**src/rtl/spike_out_packetizer_pkg.sv**
```systemverilog
// spike_out_packetizer_pkg: shared widths, packet layout and scan-state encoding.
package spike_out_packetizer_pkg;

    localparam int NUM_NEURONS = 32;
    localparam int NEURON_ID_W = 5;
    localparam int CORE_ID_W   = 8;
    localparam int TS_W        = 8;
    localparam int FIFO_DEPTH  = 16;
    localparam int PKT_W       = CORE_ID_W + TS_W + NEURON_ID_W;

    localparam int NID_LSB  = 0;
    localparam int TS_LSB   = NID_LSB + NEURON_ID_W;
    localparam int CORE_LSB = TS_LSB + TS_W;

    typedef enum logic {IDLE, SCAN} state_t;

    // Lowest-index set bit; returns 0 for an empty vector.
    function automatic logic [NEURON_ID_W-1:0] lowest_set(input logic [NUM_NEURONS-1:0] v);
        lowest_set = '0;
        for (int i = NUM_NEURONS - 1; i >= 0; i--)
            if (v[i]) lowest_set = NEURON_ID_W'(i);
    endfunction

    function automatic logic [PKT_W-1:0] make_pkt(input logic [CORE_ID_W-1:0] core,
                                                   input logic [TS_W-1:0] ts,
                                                   input logic [NEURON_ID_W-1:0] nid);
        make_pkt = {core, ts, nid};
    endfunction

endpackage

```
**src/rtl/spike_out_packetizer_if.sv**
```systemverilog
// spike_out_packetizer_if: spike-vector input link and packet output link of the packetizer.
interface spike_out_packetizer_if;
    import spike_out_packetizer_pkg::*;

    logic [NUM_NEURONS-1:0] spike_vec_i;
    logic                   spike_vld_i;
    logic                   spike_rdy_o;
    logic                   ts_clr_i;
    logic [PKT_W-1:0]       pkt_o;
    logic                   pkt_vld_o;
    logic                   pkt_rdy_i;
    logic                   busy_o;

    modport master (
        input  spike_vec_i, spike_vld_i, ts_clr_i, pkt_rdy_i,
        output spike_rdy_o, pkt_o, pkt_vld_o, busy_o
    );

    modport slave (
        output spike_vec_i, spike_vld_i, ts_clr_i, pkt_rdy_i,
        input  spike_rdy_o, pkt_o, pkt_vld_o, busy_o
    );

endinterface

```
**src/rtl/spike_out_packetizer_fifo.sv**
```systemverilog
// spike_pkt_fifo: synchronous FIFO; push ignored when full, pop ignored when empty, no bypass.
module spike_pkt_fifo #(
    parameter int WIDTH = 21,
    parameter int DEPTH = 16
) (
    input  logic                     clk,
    input  logic                     rst,
    input  logic                     push,
    input  logic                     pop,
    input  logic [WIDTH-1:0]         din,
    output logic [WIDTH-1:0]         dout,
    output logic                     full,
    output logic                     empty,
    output logic [$clog2(DEPTH):0]   count
);

    localparam int AW = $clog2(DEPTH);

    logic [WIDTH-1:0] mem_q [DEPTH];
    logic [AW-1:0]    wr_q, wr_d, rd_q, rd_d;
    logic [AW:0]      cnt_q, cnt_d;
    logic             do_push, do_pop;

    assign full  = cnt_q == (AW+1)'(DEPTH);
    assign empty = cnt_q == '0;
    assign count = cnt_q;
    // Head is forced to zero when empty so the output is clean after reset.
    assign dout  = empty ? '0 : mem_q[rd_q];

    always_comb begin
        do_push = push && !full;
        do_pop  = pop && !empty;
        wr_d    = do_push ? wr_q + 1'b1 : wr_q;
        rd_d    = do_pop ? rd_q + 1'b1 : rd_q;
        cnt_d   = cnt_q + {{AW{1'b0}}, do_push} - {{AW{1'b0}}, do_pop};
    end

    always_ff @(posedge clk) begin
        if (rst) begin
            wr_q  <= '0;
            rd_q  <= '0;
            cnt_q <= '0;
        end else begin
            wr_q  <= wr_d;
            rd_q  <= rd_d;
            cnt_q <= cnt_d;
        end
    end

    always_ff @(posedge clk) begin
        if (do_push) mem_q[wr_q] <= din;
    end

endmodule

```
**src/rtl/spike_out_packetizer.sv**
```systemverilog
// spike_out_packetizer: scans each accepted spike vector lowest-bit-first into
// {core, timestep, neuron} packets queued in a FIFO towards the router.
module spike_out_packetizer
    import spike_out_packetizer_pkg::*;
#(
    parameter logic [CORE_ID_W-1:0] CORE_ID = '0
) (
    input  logic                  clk,
    input  logic                  rst,
    spike_out_packetizer_if.master bus
);

    state_t                   state_q, state_d;
    logic [NUM_NEURONS-1:0]   pending_q, pending_d;
    logic [TS_W-1:0]          ts_q, ts_d, ts_cur_q, ts_cur_d;
    logic [NEURON_ID_W-1:0]   nid;
    logic [PKT_W-1:0]         pkt_d;
    logic                     accept, push, pop, full, empty;
    logic [$clog2(FIFO_DEPTH):0] count;

    assign bus.spike_rdy_o = (state_q == IDLE) && !rst;
    assign accept          = bus.spike_vld_i && bus.spike_rdy_o;
    assign pop             = bus.pkt_vld_o && bus.pkt_rdy_i;
    assign bus.pkt_vld_o   = !empty;
    assign bus.busy_o      = (state_q == SCAN) || (count != '0);

    always_comb begin
        nid       = lowest_set(pending_q);
        push      = (state_q == SCAN) && !full;
        pkt_d     = make_pkt(CORE_ID, ts_cur_q, nid);
        pending_d = accept ? bus.spike_vec_i
                  : push   ? pending_q & ~(NUM_NEURONS'(1) << nid)
                  : pending_q;
        // A clear coinciding with an accept stamps this vector with 0 and moves on to 1.
        ts_cur_d  = accept ? (bus.ts_clr_i ? '0 : ts_q) : ts_cur_q;
        ts_d      = bus.ts_clr_i ? TS_W'(accept) : accept ? ts_q + 1'b1 : ts_q;
        state_d   = accept ? (|bus.spike_vec_i ? SCAN : IDLE)
                  : (push && pending_d == '0) ? IDLE
                  : state_q;
    end

    always_ff @(posedge clk) begin
        if (rst) begin
            state_q   <= IDLE;
            pending_q <= '0;
            ts_q      <= '0;
            ts_cur_q  <= '0;
        end else begin
            state_q   <= state_d;
            pending_q <= pending_d;
            ts_q      <= ts_d;
            ts_cur_q  <= ts_cur_d;
        end
    end

    spike_pkt_fifo #(
        .WIDTH (PKT_W),
        .DEPTH (FIFO_DEPTH)
    ) u_fifo (
        .clk   (clk),
        .rst   (rst),
        .push  (push),
        .pop   (pop),
        .din   (pkt_d),
        .dout  (bus.pkt_o),
        .full  (full),
        .empty (empty),
        .count (count)
    );

endmodule

```
**src/flat_wrapper.sv**
```systemverilog
// flat-port wrapper written by rule: the top's interface ports become plain ports
module spike_out_packetizer_flat import spike_out_packetizer_pkg::*;
#(
    parameter logic [CORE_ID_W-1:0] CORE_ID = '0
)
  (clk, rst, bus_spike_vec_i, bus_spike_vld_i, bus_ts_clr_i, bus_pkt_rdy_i, bus_spike_rdy_o, bus_pkt_o, bus_pkt_vld_o, bus_busy_o);
  spike_out_packetizer_if bus_i ();
  input  logic clk;
  input  logic rst;
  input wire logic [$bits(bus_i.spike_vec_i)-1:0] bus_spike_vec_i;
  input wire logic [$bits(bus_i.spike_vld_i)-1:0] bus_spike_vld_i;
  input wire logic [$bits(bus_i.ts_clr_i)-1:0] bus_ts_clr_i;
  input wire logic [$bits(bus_i.pkt_rdy_i)-1:0] bus_pkt_rdy_i;
  output wire logic [$bits(bus_i.spike_rdy_o)-1:0] bus_spike_rdy_o;
  output wire logic [$bits(bus_i.pkt_o)-1:0] bus_pkt_o;
  output wire logic [$bits(bus_i.pkt_vld_o)-1:0] bus_pkt_vld_o;
  output wire logic [$bits(bus_i.busy_o)-1:0] bus_busy_o;
  assign bus_i.spike_vec_i = bus_spike_vec_i;
  assign bus_i.spike_vld_i = bus_spike_vld_i;
  assign bus_i.ts_clr_i = bus_ts_clr_i;
  assign bus_i.pkt_rdy_i = bus_pkt_rdy_i;
  assign bus_spike_rdy_o = bus_i.spike_rdy_o;
  assign bus_pkt_o = bus_i.pkt_o;
  assign bus_pkt_vld_o = bus_i.pkt_vld_o;
  assign bus_busy_o = bus_i.busy_o;
  spike_out_packetizer #(.CORE_ID(CORE_ID)) u_core (.clk(clk), .rst(rst), .bus(bus_i));
endmodule
```
**config.mk**
```make
export PLATFORM = ihp-sg13g2
export DESIGN_NAME = spike_out_packetizer_flat
export DESIGN_NICKNAME = d
export VERILOG_FILES = /design/src/rtl/spike_out_packetizer_pkg.sv /design/src/rtl/spike_out_packetizer_if.sv /design/src/rtl/spike_out_packetizer_fifo.sv /design/src/rtl/spike_out_packetizer.sv /design/src/flat_wrapper.sv
export SDC_FILE = /design/constraint.sdc
export NUM_CORES = 1
export LEC_CHECK = 0
export BUFFER_PORTS_ARGS = -buffer_cell sg13g2_buf_1
export CORE_MARGIN = 17
export CORE_UTILIZATION = 65
export DETAILED_ROUTE_END_ITERATION = 8
export PLACE_DENSITY = 0.95
export SETUP_SLACK_MARGIN = 0.1
export SYNTH_ARGS = -nofsm -noshare
export SYNTH_HDL_FRONTEND = slang
export SYNTH_SLANG_ARGS = --single-unit
```
**constraint.sdc**
```tcl
create_clock -name clk -period 5 [get_ports clk]
set_clock_uncertainty 0.05 [all_clocks]
set_input_delay 1.25 -clock clk [delete_from_list [all_inputs] [get_ports clk]]
set_output_delay 1.25 -clock clk [all_outputs]
set_load 0.05 [all_outputs]
```
Word-level counts from Yosys, hierarchy flattened

Memories as Yosys holds them, arrays and structs flattened. A register that Yosys moved wholly into a read port is not among the register bits.
Index checks and enable logic that the tools add are counted.
W data, S select, Z words.

Shift-type cells: 1
Reduce and logical (&&, ||, !) cells: 18
Add/sub/neg operators: 5
Bitwise operators: 3
Multiplexer cells: 45
Equality and inequality tests: 1

Operators by type and width:

| kind                   | count |
|---|---|
| $mux W5                | 32 |
| $mux W32               | 2 |
| $and A32 B32 Y32       | 1 |
| $logic_not A32 Y1      | 1 |
| $not A32 Y32           | 1 |
| $reduce_or A32 Y1      | 1 |
| $shl A1 B5 Y32 const A | 1 |
| $mux W21               | 1 |
| $add A4 B1 Y4 const B  | 2 |
| $add A8 B1 Y8 const B  | 1 |
| $mux W4                | 2 |
| $mux W8                | 1 |
| $logic_and A1 B1 Y1    | 7 |
| $mux W1                | 7 |
| $add A5 B1 Y5          | 1 |
| $eq A5 B5 Y1 const B   | 1 |
| $logic_not A5 Y1       | 1 |
| $reduce_bool A5 Y1     | 1 |
| $sub A5 B1 Y5          | 1 |
| $reduce_bool A2 Y1     | 2 |
| $logic_not A1 Y1       | 3 |
| $reduce_or A2 Y1       | 1 |
| $logic_or A1 B1 Y1     | 1 |
| $not A1 Y1             | 1 |

Bits in registers: 62
Memories kept: 1
Logic and storage cells: 82
Memory bits (writable): 208
Output and inout port bits: 24
Input port bits: 37

Memory list:

| name                | depth | width | read ports | clocked after Yosys merged registers in | write ports | RTL line                        | text |
|---|---|---|---|---|---|---|---|
| u_core.u_fifo.mem_q | 16    | 13    | 1          | 1                                       | 1           | spike_out_packetizer_fifo.sv:19 | `logic [WIDTH-1:0] mem_q [DEPTH];` |

Depth between registers and ports, before layout

Depth in word-level cells: 41
Mapped depth: 13
Depth with buffers taken out: 9

Hierarchy

From an unflattened synthesis, not the netlist that was laid out.

Cell total of the unflattened synthesis: 1536
Area total of the unflattened synthesis: 36561.5 um^2

By module, submodules not included:

| module               | times used | cells an instance | area an instance (um^2) |
|---|---|---|---|
| spike_pkt_fifo       | 1          | 1111              | 30333.1 |
| spike_out_packetizer | 1          | 425               | 6228.4 |

Worst setup path after synthesis

Ideal clock, no wire load.

Kind: input-to-reg
From: input port rst
To: register u_core.state_q
Path slack: 1.888 ns
Cell stages on the path: 11
Data arrival time: 2.928 ns
Cell sequence: buf_1 -> nor2_1 -> and2_1 -> buf_2 -> mux2_1 -> nor2_1 -> nand4_1 -> mux2_1 -> a221oi_1 -> and4_1 -> a221oi_1

Longest elaborated chain between the ends: 7
Elaborated cells between the ends (all ways): 8
Those cells by class: mux: 2; reduce/logical: 6

Ends and longest elaborated chain:

| what                         | RTL line                   | text |
|---|---|---|
| start, declared              | flat_wrapper.sv:9          | `input logic rst;` |
| $logic_not A1 Y1 *           | spike_out_packetizer.sv:21 | `assign bus.spike_rdy_o = (state_q == IDLE) && !rst;` |
| $logic_and A1 B1 Y1 *        | spike_out_packetizer.sv:21 |  |
| net bus_spike_rdy_o          | flat_wrapper.sv:14         | `output wire logic [$bits(bus_i.spike_rdy_o)-1:0] bus_spike_rdy_o;` |
| $logic_and A1 B1 Y1 *        | spike_out_packetizer.sv:22 | `assign accept = bus.spike_vld_i && bus.spike_rdy_o;` |
| $mux W32                     | spike_out_packetizer.sv:31 | `pending_d = accept ? bus.spike_vec_i` |
| $logic_not A32 Y1            | spike_out_packetizer.sv:38 | `: (push && pending_d == '0) ? IDLE` |
| $logic_and A1 B1 Y1          | spike_out_packetizer.sv:38 |  |
| $reduce_bool A2 Y1 (no line) | -                          |  |
| end signal, assigned         | spike_out_packetizer.sv:49 | `state_q <= state_d;` |
| end, declared                | spike_out_packetizer.sv:13 | `state_t state_q, state_d;` |

Mark *: on every way through the listed nets, which the timed path passes. The rest lies on a longest branch.
A chain may end at the register's enable or synchronous reset.

==> impl_results.md <==
* Status: completed
* Initial core utilization at between 60% and 70%
* Worst-Margin Slew at roughly 0.53 ns
* Cts hold-fix bufs at 0
* CTS Buf Count at 44
* Post-CTS Setup Repair Bufs at 0
* Fraction of layout cells with a size suffix above 1 at under 10%
* Longest Clk Path Bufs at 3
* GRT Util Overall at approximately 14%
* Kind of critical path: flip-flop to output port
* Compound-Gate Fraction of Synth Area at between 10% and 20%
* Register clock-pin slew on the reported worst setup and hold paths at 0.03 ns
* Simple-Gate Fraction of Synth Area at 15.9%
* Cells after Synth at between 1000 and 1500
* Final hold slack at 0.232 ns
* Initial antenna violation count at 0
* Cell area after synthesis at about 0.025 mm2
* Clock latency on the worst-skew pair at 0.31 ns
* Min-delay worst type: flip-flop to flip-flop
* Max-fanout violation count at 0
* Final std cells w/o fill at roughly 1700
* Vias in the first global route at 11400
* Worst path required time at 3.70 ns
* Area after DPL at around 0.027 mm2
* Slew headroom at 79.0%
* Die Wd at 230 um
* CTS Root Cell: buf_8
* Crit end category: output port
* Critical Path AT at roughly 2.2 ns
* Fin area at approximately 0.03 mm2
* Post-route DRC at 0
* Post-cts sizing count at 0
* YS warnings at 1
* Clock Sinks at around 270
* GP Congestion at between 0.5 and 0.6
* Critical path peak fanout at 8
* Metal3 WL at between 20000 and 25000 um
* Power density over the cells at approximately 210 mW/mm2
* Top_reg_cell synth: dfrbpq_1
* Metal4 wire length at about 6700 um
* VDD IR max at just over 0.006 V
* Largest family of logic cells by synthesized area: simple AND/OR/NAND/NOR gates
* Commonest cells in the netlist: 274 x dfrbpq_1, 248 x nand2_1, 203 x o21ai_1, 106 x buf_1, 72 x nor2_1
* # fillers at between 1000 and 1500
* Area occupied by multi-input gates at between 0.01 and 0.015 mm2
* Count leader, synth: dfrbpq_1
* Total number of vias at ~12000
* MaxCap Viol Count at 0
* Area occupied by registers at between 0.01 and 0.015 mm2
* Mux cell area share after synthesis at 12.7%
* Die area at about 0.053 mm2
* Remaining antenna violation count at 0
* Share of the synthesized area in the top cell type at roughly 54%
* Post-synthesis sequential area ratio at 53.8%
* # IOs at 61
* Die height at between 200 and 250 um
* Leakage at ~0.75 uW
* Rows at 51
* Post-synthesis xor/xnor area fraction at under 10%
* Metal2 Routed Length at 29700 um
* Hpwl dp at between 30000 and 40000 um
* #FFs+latches synth at about 270
* RSZ-0062 raised after global routing: no
* GR Overflow Total at 0
* Final hold vios at 0
* Setup ws final at ~1.5 ns
* Startpoint Class: flip-flop
* Core Box Area at between 0.03 and 0.04 mm2
* Port Buffers at 52
* Number of library cell types mapped by synthesis at 35
* TNS Setup at 0 ns
* Tap cells at 0
* Final Cycle Share at 70.7%
* Setup-failing EPs final at 0
* Area leader, netlist: dfrbpq_1
* Largest net degree at the start of global routing at 9
* DR pass1 iterations at 5
* Fin. max-slew vios at 0
* Pre-CTS setup slack at 1.64 ns
* Min Tclk post-route at ~3.5 ns
* Avg Cell Area, Syn at approximately 19 um2
* WL final at between 50000 and 60000 um
* Wire length per cell at about 33 um
* Fmax at roughly 280 MHz
* CTS tree: built
* Dpl cells at approximately 1700
* Vias per inst at a little over 7
* Most area-consuming cells after synthesis: dfrbpq_1 54%, mux4_1 9.3%, o21ai_1 7.4%
* Synth-to-Final Area Change at 17.3%
* Inserted Diodes at 0
* H-tree Lvls at 3
* Final Net Count at 1741
* Global-route wire length before repair at about 86000 um
* Initial drt markers at roughly 1200
==> metrics by stage <==
| stage | util [%] | total power (uW) |
|---|---|---|
| 2_1_floorplan | - | 3970 |
| 3_3_place_gp | 72.2 | 4160 |
| 3_5_place_dp | 72.2 | 4220 |
| 4_1_cts | 77.7 | 6210 |
| 5_1_grt | 77.7 | 6390 |
| 6_report | 77.7 | 6250 |
==> cells in the final DEF, fill, tap and decap left out, types with 2 or more instances in the layout <==
master	instances
a22oi_1	13
inv_1	30
nor3_1	14
buf_2	2
buf_8	9
nand2_1	248
nor2_1	72
nand4_1	20
buf_1	168
tiehi	274
nor4_1	16
mux2_1	46
xnor2_1	9
or2_1	9
or3_1	2
nand2b_1	12
and2_1	30
nor4_2	7
a21o_1	18
or4_1	4
tielo	8
dfrbpq_1	274
and3_1	8
buf_16	41
and4_1	4
nand3_1	17
nand3b_1	4
xor2_1	10
nor2b_1	7
a221oi_1	15
mux4_1	61
a21oi_1	51
o21ai_1	203
==> routing by layer <==
metal | part of all wire [%] | GRT usage [%] | vias up
Metal2 | 52 | 39.7 | 5719
Metal1 | - | - | 5419
Metal3 | 36 | 17.8 | 978
Metal5 | 0.14 | 0 | -
Metal4 | 12 | 1.66 | 17
==> layout make-up <==
type,count,share of cell area [%]
tie cells,282,6.99
clock buffers,50,7.08
multi-input cells,901,35.2
inverters,31,0.583
flip-flops and latches,274,45.9
repair buffers,170,4.23
==> sequential cells by signal (all words and copies together), names as in the netlist, named ones only <==
signal               cells
u_core.u_fifo.mem_q    208
u_core.pending_q        32
u_core.ts_cur_q          8
u_core.ts_q              8
u_core.u_fifo.count      5
u_core.u_fifo.rd_q       4
u_core.u_fifo.wr_q       4
u_core.state_q           1
==> final timing paths <==
kind	start	endpoint	slack, ns	cells past startpoint
worst max register to register	u_core.pending_q[26]	u_core.u_fifo.mem_q[14][0]	2.60	9
worst max-delay path	flip-flop	bus_pkt_o[10]	1.46	7
worst min-delay path	u_core.u_fifo.mem_q[3][4]	u_core.u_fifo.mem_q[3][4]	0.23	2
worst min register to register	u_core.u_fifo.mem_q[3][4]	u_core.u_fifo.mem_q[3][4]	0.23	2
==> critical path, cell delays in order, from the launching register on <==
cell	delay, ns
dfrbpq_1	0.38
buf_2	0.29
buf_2	0.20
buf_1	0.27
mux4_1	0.31
mux4_1	0.22
and2_1	0.09
buf_1	0.17
==> cell families (layout without fill, tap and decap cells) <==
logic type             count (synthesis)  in the layout
AND/OR/NAND/NOR                      474            474
AO/OA/AOI/OAI                        301            301
flip-flops                           274            274
buffers and inverters                157            251
multiplexers                         107            107
XOR/XNOR                              19             19
other                                  2            282
==> where the power goes <==
part           total (uW)  internal (uW)  switching [uW]
clock                2000           1320             677
combinational         952            339             613
sequential           3300           3210            90.8
(Power assumes the default switching activity.)
